==> src/rtl/crc_serial_engine.sv <==
// Bit-serial CRC engine: absorbs a serial message, then either emits the
// CRC LSB-first (generate) or flags the residue (check).
module crc_serial_engine #(
    parameter int               WIDTH = 8,
    parameter logic [WIDTH-1:0] TAPS  = 8'h44,
    parameter logic [WIDTH-1:0] SEED  = 8'hD8
) (
    input  logic             clk,
    input  logic             rst,
    input  logic             data_in,
    input  logic             active,
    input  logic             check_mode,
    input  logic             abort,
    output logic             crc_out,
    output logic             valid,
    output logic [WIDTH-1:0] crc_par,
    output logic             crc_par_valid,
    output logic             busy,
    output logic             check_ok,
    output logic             check_err
);

    localparam int CW = $clog2(WIDTH + 1);
    localparam logic [CW-1:0] LAST = CW'(WIDTH);
    // The MSB tap bit has no effect: the MSB always takes the feedback bit.
    localparam logic [WIDTH-1:0] TMASK = {1'b0, TAPS[WIDTH-2:0]};

    typedef enum logic [1:0] {
        IDLE = 2'd0,
        CALC = 2'd1,
        EMIT = 2'd2
    } state_t;

    state_t           state;
    logic [WIDTH-1:0] lfsr;
    logic [CW-1:0]    cnt;
    logic             mode_q;

    // One absorb step of the right-shifting Galois LFSR.
    function automatic logic [WIDTH-1:0] step(
        input logic [WIDTH-1:0] s,
        input logic             d
    );
        logic fb;
        fb = d ^ s[0];
        return {fb, s[WIDTH-1:1]} ^ ({WIDTH{fb}} & TMASK);
    endfunction

    assign busy = (state != IDLE);

    // Control FSM with LFSR, counter and all registered outputs.
    always_ff @(posedge clk or negedge rst) begin
        if (!rst) begin
            state         <= IDLE;
            lfsr          <= SEED;
            cnt           <= '0;
            mode_q        <= 1'b0;
            crc_out       <= 1'b0;
            valid         <= 1'b0;
            crc_par       <= '0;
            crc_par_valid <= 1'b0;
            check_ok      <= 1'b0;
            check_err     <= 1'b0;
        end else begin
            crc_out       <= 1'b0;
            valid         <= 1'b0;
            crc_par_valid <= 1'b0;
            check_ok      <= 1'b0;
            check_err     <= 1'b0;
            if (abort) begin
                state <= IDLE;
                lfsr  <= SEED;
                cnt   <= '0;
            end else begin
                case (state)
                    IDLE: begin
                        if (active) begin
                            lfsr   <= step(SEED, data_in);
                            mode_q <= check_mode;
                            cnt    <= '0;
                            state  <= CALC;
                        end
                    end
                    CALC: begin
                        if (active) begin
                            lfsr <= step(lfsr, data_in);
                        end else if (!mode_q) begin
                            crc_par       <= lfsr;
                            crc_par_valid <= 1'b1;
                            crc_out       <= lfsr[0];
                            valid         <= 1'b1;
                            lfsr          <= lfsr >> 1;
                            cnt           <= CW'(1);
                            state         <= EMIT;
                        end else begin
                            crc_par       <= lfsr;
                            crc_par_valid <= 1'b1;
                            check_ok      <= (lfsr == '0);
                            check_err     <= (lfsr != '0);
                            lfsr          <= SEED;
                            state         <= IDLE;
                        end
                    end
                    EMIT: begin
                        if (active) begin
                            lfsr   <= step(SEED, data_in);
                            mode_q <= check_mode;
                            cnt    <= '0;
                            state  <= CALC;
                        end else if (cnt == LAST) begin
                            lfsr  <= SEED;
                            cnt   <= '0;
                            state <= IDLE;
                        end else begin
                            crc_out <= lfsr[0];
                            valid   <= 1'b1;
                            lfsr    <= lfsr >> 1;
                            cnt     <= cnt + CW'(1);
                        end
                    end
                    default: begin
                        state <= IDLE;
                        lfsr  <= SEED;
                        cnt   <= '0;
                    end
                endcase
            end
        end
    end

endmodule

==> config.mk <==
export PLATFORM = asap7
export DESIGN_NAME = crc_serial_engine
export DESIGN_NICKNAME = d
export VERILOG_FILES = /design/src/rtl/crc_serial_engine.sv
export SDC_FILE = /design/constraint.sdc
export NUM_CORES = 1
export LEC_CHECK = 0
export ABC_AREA = 1
export BUFFER_PORTS_ARGS = -buffer_cell BUFx2_ASAP7_75t_R
export CAP_MARGIN = 10
export CORE_ASPECT_RATIO = 1.5
export CORE_MARGIN = 2
export CORE_UTILIZATION = 55
export CORNER = TC
export DETAILED_ROUTE_END_ITERATION = 6
export GPL_TIMING_DRIVEN = 0
export PLACE_DENSITY = 0.73
export SLEW_MARGIN = 0
export SYNTH_ARGS = -nofsm -noshare
export SYNTH_HDL_FRONTEND = slang
export SYNTH_SLANG_ARGS = --single-unit
==> constraint.sdc <==
# times in ps, capacitances in fF
create_clock -name clk -period 520 [get_ports clk]
set_input_delay 78 -clock clk [delete_from_list [all_inputs] [get_ports clk]]
set_output_delay 78 -clock clk [all_outputs]
set_load 2 [all_outputs]
==> out/qor.yml, run 1 <==
ys_seq_area_share_pct: 44.1
clock_sink_count: 28
p_leak_uw: 0.0183
hold_viol_final: 0
finalNetCount: 233
dp_slack_ps: 254
wl_per_cell_um: 1.51
wl_m2_um: 141
synthDistinctLibCells: 30
htree_levels: 1
syn_avg_cell_area_sq_um: 0.134
cts_made_buffers: 3
grt_pass1_wl_um: 734
syn_area_sq_um: 24.0
power_density_nw_per_um2: 4220
wl_m4_um: 28
rsz0062_at_grt: "false"
clk_latency_ps: 51
critPathRequiredTime_ps: 442
gp_congestion: 0.523
p_int_uw: 73.6
io_pins: 20
setup_viol: 0
p_switching_uw: 45.7
status: "complete, no violations"
via_per_inst: 5.54
fin_crit_ps: 283
first_pass_iters: 2
fin_tns_setup_ps: 0
drt-total-wl_um: 428
finalClockSkew_ps: 5.05
hold_path.class: "in -> async"
post-route-drc-count: 0
fmax_ghz: 3.54
final.setup.worst_slack_ps: 237
cts_setup_buffers: 0
m3_length_um: 250
maxCapViolCount: 0
swShare_pct: 38.3
drtAntennaViolNets: 0
worstPathArrival_ps: 205
syn_inst: 179
tritoncts: "built"
dp_hpwl_um: 356
ys_ff_latch: 28
yosys_warnings: 1
cp_max_fo: 6
area_growth_pct: 17.7
worst_slew_pin_slew_ps: 124
grt_max_degree: 29
core_sq_um: 41.9
p_comb_share_pct: 32.1
fin_crit_sh_pct: 54.4
cts_root_buf: "BUFx2"
layout_common_cells: "INVx1 (33), DFFASRHQNx1 (28), TIEHIx1 (28)"
die_w_um: 9.40
ir_drop_mv: 2.28
vias: 1569
seqPwrFrac_pct: 48.3
drive_gt1_share_pct: 21.3
path_class: "reg -> out"
start_util_pct: 57.4
die_h_um: 12.1
first_global_vias: 1569
yosys_most_used_dff: "DFFASRHQNx1"
synthArstFlopShare_pct: 100
portBuffers: 16
slew_violations: 0
clkTransAtPathRegs_ps: 44
holdBufCountCts: 0
drt-initial-drc-count: 29
clk_path_buf_depth: 2
post_cts_resized: 0
rows: 29
grt_usage_pct: 4.82
crit_path_start_kind: "flop"
die-area_sq_um: 114
grt_overflow: 0
crit_path_end_kind: "output port"
clkPwrFrac_pct: 19.6
final_common_cell: "INVx1"
slew_headroom_pct: 61.3
n_antenna_cell: 0
## final cells by class
| type | instances | area (sq um) |
|---|---|---|
| tie | 28 | 1.22 |
| fill | 242 | 13.6 |
| multi-input combinational | 107 | 11.2 |
| timing repair buffer | 16 | 1.17 |
| sequential | 28 | 10.6 |
| tap | 58 | 1.69 |
| inverter | 38 | 1.81 |
| clock buffer | 3 | 0.219 |
| buffer | 5 | 0.379 |
## power groups by stage
stage	clock (uW)	sequential (uW)	combinational, uW
6_report	23.4	57.6	38.3
5_1_grt	25.7	58.0	40.8
4_1_cts	24.3	57.7	38.8
3_5_place_dp	0	59.4	38.7
3_3_place_gp	0	59.4	38.1
2_1_floorplan	0	58.8	29.3
## cells in the mapped netlist, types with 3 or more instances
master	n	area share [%]
INVx1	33	6.0
DFFASRHQNx1	28	44
NAND2x1	18	6.5
NOR2x1	16	5.8
AO21x1	13	4.7
AOI21x1	13	6.3
OAI21x1	10	4.9
AND3x1	6	2.2
OA21x2	5	2.1
AND2x2	4	1.5
BUFx2	4	1.2
AND4x1	3	1.3
## path summary, 6_finish.rpt
path                       slack [ps]                     end  depth (start not counted)            startpoint
setup / recovery                  237                    busy                          2  state[0]$_DFFE_PN0P_
hold / removal                     40  crc_par[5]$_DFFE_PN0P_                          1                   rst
setup reg to reg                  257       crc_out$_DFF_PN0_                          7    cnt[2]$_DFFE_PN0P_
hold reg to reg                    57      cnt[1]$_DFFE_PN0P_                          1    cnt[1]$_DFFE_PN0P_
max in group asynchronous         421     lfsr[4]$_DFFE_PN1P_                          1                   rst
min in group clk                   42      mode_q$_DFFE_PN0P_                          2            check_mode
## state kept, by name, summed over array words and instances (netlist names)
signal / flops
state: 2
check_ok: 1
check_err: 1
cnt: 4
crc_out: 1
crc_par: 8
valid: 1
mode_q: 1
crc_par_valid: 1
lfsr: 8
## metrics by stage
stage | std cells | power, uW | area [sq um] | hold slack (ps) | utilization (%)
6_report | 283 | 119 | 28.3 | 39.7 | 67.6
5_1_grt | 283 | 125 | 28.3 | 37.3 | 67.6
4_1_cts | 283 | 121 | 28.3 | 40.2 | 67.6
3_5_place_dp | 280 | 98.1 | 28.1 | 60.2 | 67.1
3_3_place_gp | 280 | 97.5 | 28.1 | 59.0 | 67.1
2_1_floorplan | 206 | 88.1 | 25.2 | 51.3 | -
## metal layers
| metal | vias up | part of all wire [%] | global-route usage (%) |
|---|---|---|---|
| M4 | 13 | 6.5 | 1.25 |
| M2 | 855 | 33 | 9.49 |
| M1 | 627 | - | - |
| M7 | - | 0 | 0 |
| M6 | 0 | 0 | 0 |
| M5 | 0 | 1.6 | 1.08 |
| M3 | 74 | 58 | 11.1 |
## kinds of logic (layout without fill, tap and decap cells)
family | Yosys count | after routing | share of synthesized area, %
XOR/XNOR | 3 | 3 | 2.00
AO/OA/AOI/OAI | 46 | 46 | 21.3
AND/OR/NAND/NOR | 58 | 58 | 23.2
other | 1 | 28 | 0.182
flip-flops | 28 | 28 | 44.1
buffers and inverters | 43 | 62 | 9.10
## critical path, stage by stage, from the launching register on
cell         delay [ps]
DFFASRHQNx1          90
NAND2x2              35
BUFx2                29
Power figures use the tool's default switching activity.
==> run 2, diff against run 1 <==
Settings changed: CORE_UTILIZATION 55 to 53, PLACE_DENSITY 0.73 to 0.74.
Clock period 520 ps to 250 ps, I/O delays scaled along.
==> out/qor.yml, run 2 (same netlist as run 1, synthesis figures left out) <==
status: "complete, no violations"
grt_overflow: 0
area_growth_pct: 22.7
grt_util_m4_pct: 1.06
clkPwrFrac_pct: 24.0
reg_top3: "crc_par: 8 flops, lfsr: 8 flops, cnt: 4 flops"
worstPathArrival_ps: 303
dp_cells: 280
crit_path_max_incr_delay_ps: 92
die-area_sq_um: 116
rows: 29
crit_path_start_kind: "flop"
n_antenna_cell: 0
crit_path_end_kind: "flop"
ir_drop_mv: 4.94
maxCapViolCount: 0
die_w_um: 9.50
first_global_vias: 1578
swShare_pct: 36.8
layout_common_cells: "INVx1 (33), DFFASRHQNx1 (28), TIEHIx1 (28)"
gp_congestion: 0.528
slew_headroom_pct: 60.6
worst_slew_pin_slew_ps: 126
die_h_um: 12.2
fin_crit_ps: 245
post-route-drc-count: 0
drt-initial-drc-count: 3
cts_root_buf: "BUFx2"
grt_usage_pct: 4.82
cp_slowest_cell: "DFFASRHQNx1"
fin_crit_sh_pct: 98.2
rsz0062_at_grt: "true"
clkTransAtPathRegs_ps: 46
clk_latency_ps: 52
seqPwrFrac_pct: 44.5
grt_busiest_layer: "M3"
fin_tns_setup_ps: 0
clock_sink_count: 28
p_int_uw: 170
core_sq_um: 42.3
finalClockSkew_ps: 5.02
clk_path_buf_depth: 2
first_pass_iters: 2
p_switching_uw: 99.0
path_class: "reg -> reg"
portBuffers: 16
io_pins: 20
finalNetCount: 243
hold_path.class: "in -> async"
fmax_ghz: 4.07
final-instance-count-excl-fill: 294
power_density_nw_per_um2: 9120
final.setup.worst_slack_ps: 4.56
dp_hpwl_um: 347
grt_use_m2_pct: 9.29
htree_levels: 1
drtAntennaViolNets: 0
tritoncts: "built"
setup_viol: 0
p_comb_share_pct: 31.6
final_common_cell: "INVx1"
dp_slack_ps: -4.98
grt_pass1_wl_um: 725
cts_made_buffers: 3
hold_viol_final: 0
start_util_pct: 56.9
drive_gt1_share_pct: 25.8
hold_ws_ps: 13.2
via_per_inst: 5.62
grt_max_degree: 29
p_leak_uw: 0.0204
drt-total-wl_um: 446
cp_max_fo: 4
vias: 1651
cp_cell_sequence: "NAND2x1 -> NOR2x1 -> NAND2x1 -> NOR2x1 -> AO21x2 -> AND2x4"
slew_violations: 0
grt_use_m3_pct: 11.1
critPathRequiredTime_ps: 308
wl_per_cell_um: 1.52
run 2: cell count changes in the layout (fill, tap and decap cells not counted), sizes merged:
cell	delta
BUF	+11
run 2: path summary, 6_finish.rpt:
path                                           start                     end  slack, ps  depth (start not counted)
worst max-delay path            state[0]$_DFFE_PN0P_       crc_out$_DFF_PN0_          5                          6
worst min register to register    cnt[1]$_DFFE_PN0P_      cnt[1]$_DFFE_PN0P_         60                          1
worst min-delay path                             rst  crc_par[4]$_DFFE_PN0P_         13                          2
max in group asynchronous                        rst     lfsr[3]$_DFFE_PN1P_        176                          2
worst max register to register  state[0]$_DFFE_PN0P_       crc_out$_DFF_PN0_          5                          6
min in group clk                          check_mode      mode_q$_DFFE_PN0P_         16                          3
run 2: layout make-up:
cell class	instances	area, sq um
fillers	261	12.8
multi-input cells	107	11.3
flip-flops and latches	28	10.6
repair buffers	26	2.07
inverters	38	1.82
well taps	58	1.69
tie cells	28	1.22
clock buffers	4	0.394
plain buffers	5	0.379
run 2: per-stage QoR:
step / power, uW / utilization (%) / area [sq um]
5_1_grt: 280 / 69.8 / 29.5
3_3_place_gp: 203 / 66.4 / 28.1
6_report: 269 / 69.8 / 29.5
2_1_floorplan: 183 / - / 25.2
3_5_place_dp: 204 / 66.4 / 28.1
4_1_cts: 268 / 68.9 / 29.1
run 2: timing repair:
action | 4_1_cts | 5_1_grt
hold buffers | 2 | 0
setup buffers | 4 | 4
endpoints found under the hold margin | 4 | 0
resized for setup | 2 | 1
setup endpoints to repair | 13 | 12
pin swaps | 0 | 2
run 2: power groups by stage:
stage | clock [uW] | combinational [uW] | sequential [uW]
after floorplan | 0 | 61.0 | 122
after global placement | 0 | 79.3 | 123
after detailed placement | 0 | 79.9 | 124
after CTS | 65.0 | 82.8 | 120
after global routing | 69.1 | 90.4 | 120
final | 64.4 | 85.0 | 120
run 2: layer usage:
layer	up-vias	wire length (um)
M5	0	9
M6	0	0
M4	14	27
M1	648	-
M7	-	0
M2	909	150
M3	80	258
run 2: critical path: cells and delay by family, from the launching register on:
kind | cells | cell delay (ps)
flops | 1 | 92
compound gates | 1 | 35
simple gates | 5 | 123
==> run 3, diff against run 2 <==
Settings changed: CORE_UTILIZATION 53 to 55, PLACE_DENSITY 0.74 to 0.73.
Clock period 250 ps to 240 ps, I/O delays scaled along.
==> out/qor.yml, run 3 (same netlist as run 1, synthesis figures left out) <==
die_w_um: 9.40
rr_worst_depth: 7
start_util_pct: 57.4
clkTransAtPathRegs_ps: 46
clk_path_buf_depth: 2
setup_viol: 0
cts_made_buffers: 3
dp_hpwl_um: 354
rows: 29
layout_common_cells: "INVx1 (29), DFFASRHQNx1 (28), TIEHIx1 (28)"
n_antenna_cell: 0
area_growth_pct: 29.4
dp_slack_ps: -15.9
finalNetCount: 259
fmax_ghz: 4.26
drtAntennaViolNets: 0
clock_sink_count: 28
clk_latency_ps: 52
drt-initial-drc-count: 18
first_global_vias: 1630
p_leak_uw: 0.0233
htree_levels: 1
portBuffers: 16
core_sq_um: 41.9
final_common_cell: "INVx1"
via_per_inst: 5.46
worst_slew_pin_slew_ps: 125
power_density_nw_per_um2: 9280
crit_path_start_kind: "flop"
final_area_sq_um: 31.1
slew_headroom_pct: 61.0
drt-total-wl_um: 475
fin_crit_ps: 235
post-route-drc-count: 0
maxCapViolCount: 0
hold_path.class: "in -> async"
slew_violations: 0
fin_crit_sh_pct: 97.9
grt_overflow: 0
finalClockSkew_ps: 5.32
path_class: "reg -> reg"
die-area_sq_um: 114
dpl_cell_area_sq_um: 28.2
wl_per_cell_um: 1.53
drive_gt1_share_pct: 32.5
ir_drop_mv: 5.48
gp_congestion: 0.523
cp_max_fo: 4
vias: 1692
crit_path_end_kind: "flop"
reg_top3: "crc_par: 8 flops, lfsr: 8 flops, cnt: 4 flops"
critPathRequiredTime_ps: 278
cts_root_buf: "BUFx2"
tritoncts: "built"
die_h_um: 12.1
io_pins: 20
worstPathArrival_ps: 272
final.setup.worst_slack_ps: 5.11
status: "complete, no violations"
grt_pass1_wl_um: 763
grt_max_degree: 29
hold_viol_final: 0
first_pass_iters: 3
grt_usage_pct: 5.06
-- run 3: power breakdown --
group	internal (uW)	switching [uW]	leakage, uW	total, uW
clock	27.0	40.0	0.000443	67.0
combinational	41.2	56.8	0.0184	98.0
sequential	115	9.03	0.00449	124
total	183	106	0.0233	289
-- run 3: layout make-up --
type	count	area, sq um
Timing Repair inverter	1	0.0583
Inverter	38	1.94
Tie cell	28	1.22
Sequential cell	28	10.6
Multi-Input combinational cell	107	11.4
Tap cell	58	1.69
Fill cell	235	10.7
Buffer	5	0.437
Clock buffer	4	0.394
Timing Repair Buffer	41	3.38
-- run 3: layer usage --
layer  routed length [um]  track usage [%]  vias to the layer above
M1                      -                -                      680
M2                    155             9.21                      944
M3                    285             12.3                       56
M4                     25             1.21                       12
M5                      9             1.29                        0
M6                      0                0                        0
M7                      0                0                        -
-- run 3: path summary, 6_finish.rpt --
| path | startpoint | endpoint | slack [ps] |
|---|---|---|---|
| max in group asynchronous | rst | lfsr[4]$_DFFE_PN1P_ | 168 |
| min in group clk | check_mode | mode_q$_DFFE_PN0P_ | 15 |
| max | cnt[2]$_DFFE_PN0P_ | crc_out$_DFF_PN0_ | 5 |
| min reg2reg | crc_par[3]$_DFFE_PN0P_ | crc_par[3]$_DFFE_PN0P_ | 67 |
| min | rst | crc_par[5]$_DFFE_PN0P_ | 10 |
| max reg2reg | cnt[2]$_DFFE_PN0P_ | crc_out$_DFF_PN0_ | 5 |
-- run 3: repair_timing --
| item | 4_1_cts | 5_1_grt |
|---|---|---|
| setup buffers | 9 | 14 |
| setup endpoints to repair | 20 | 17 |
| pin swaps | 4 | 4 |
| hold buffers | 2 | 0 |
| cloned | 0 | 1 |
| resized for setup | 4 | 8 |
| endpoints found under the hold margin | 25 | 0 |
-- run 3: per-stage QoR --
step	TNS [ps]	hold WS [ps]	util, %	power (uW)	cells
after global placement	-118	59.0	67.3	212	280
final	0	10.3	74.3	289	310
after floorplan	0	9.33	-	191	206
after global routing	-0.778	10.5	74.3	300	310
after detailed placement	-168	60.7	67.3	213	280
after CTS	-2.67	11.9	70.8	283	295
-- run 3: critical path, stage by stage, from the launching register on --
cell,delay (ps)
DFFASRHQNx1,74
INVx2,16
NOR2x1,16
NAND2x2,24
NAND2x1,16
NOR2x1,27
AO21x2,28
AND2x4,19
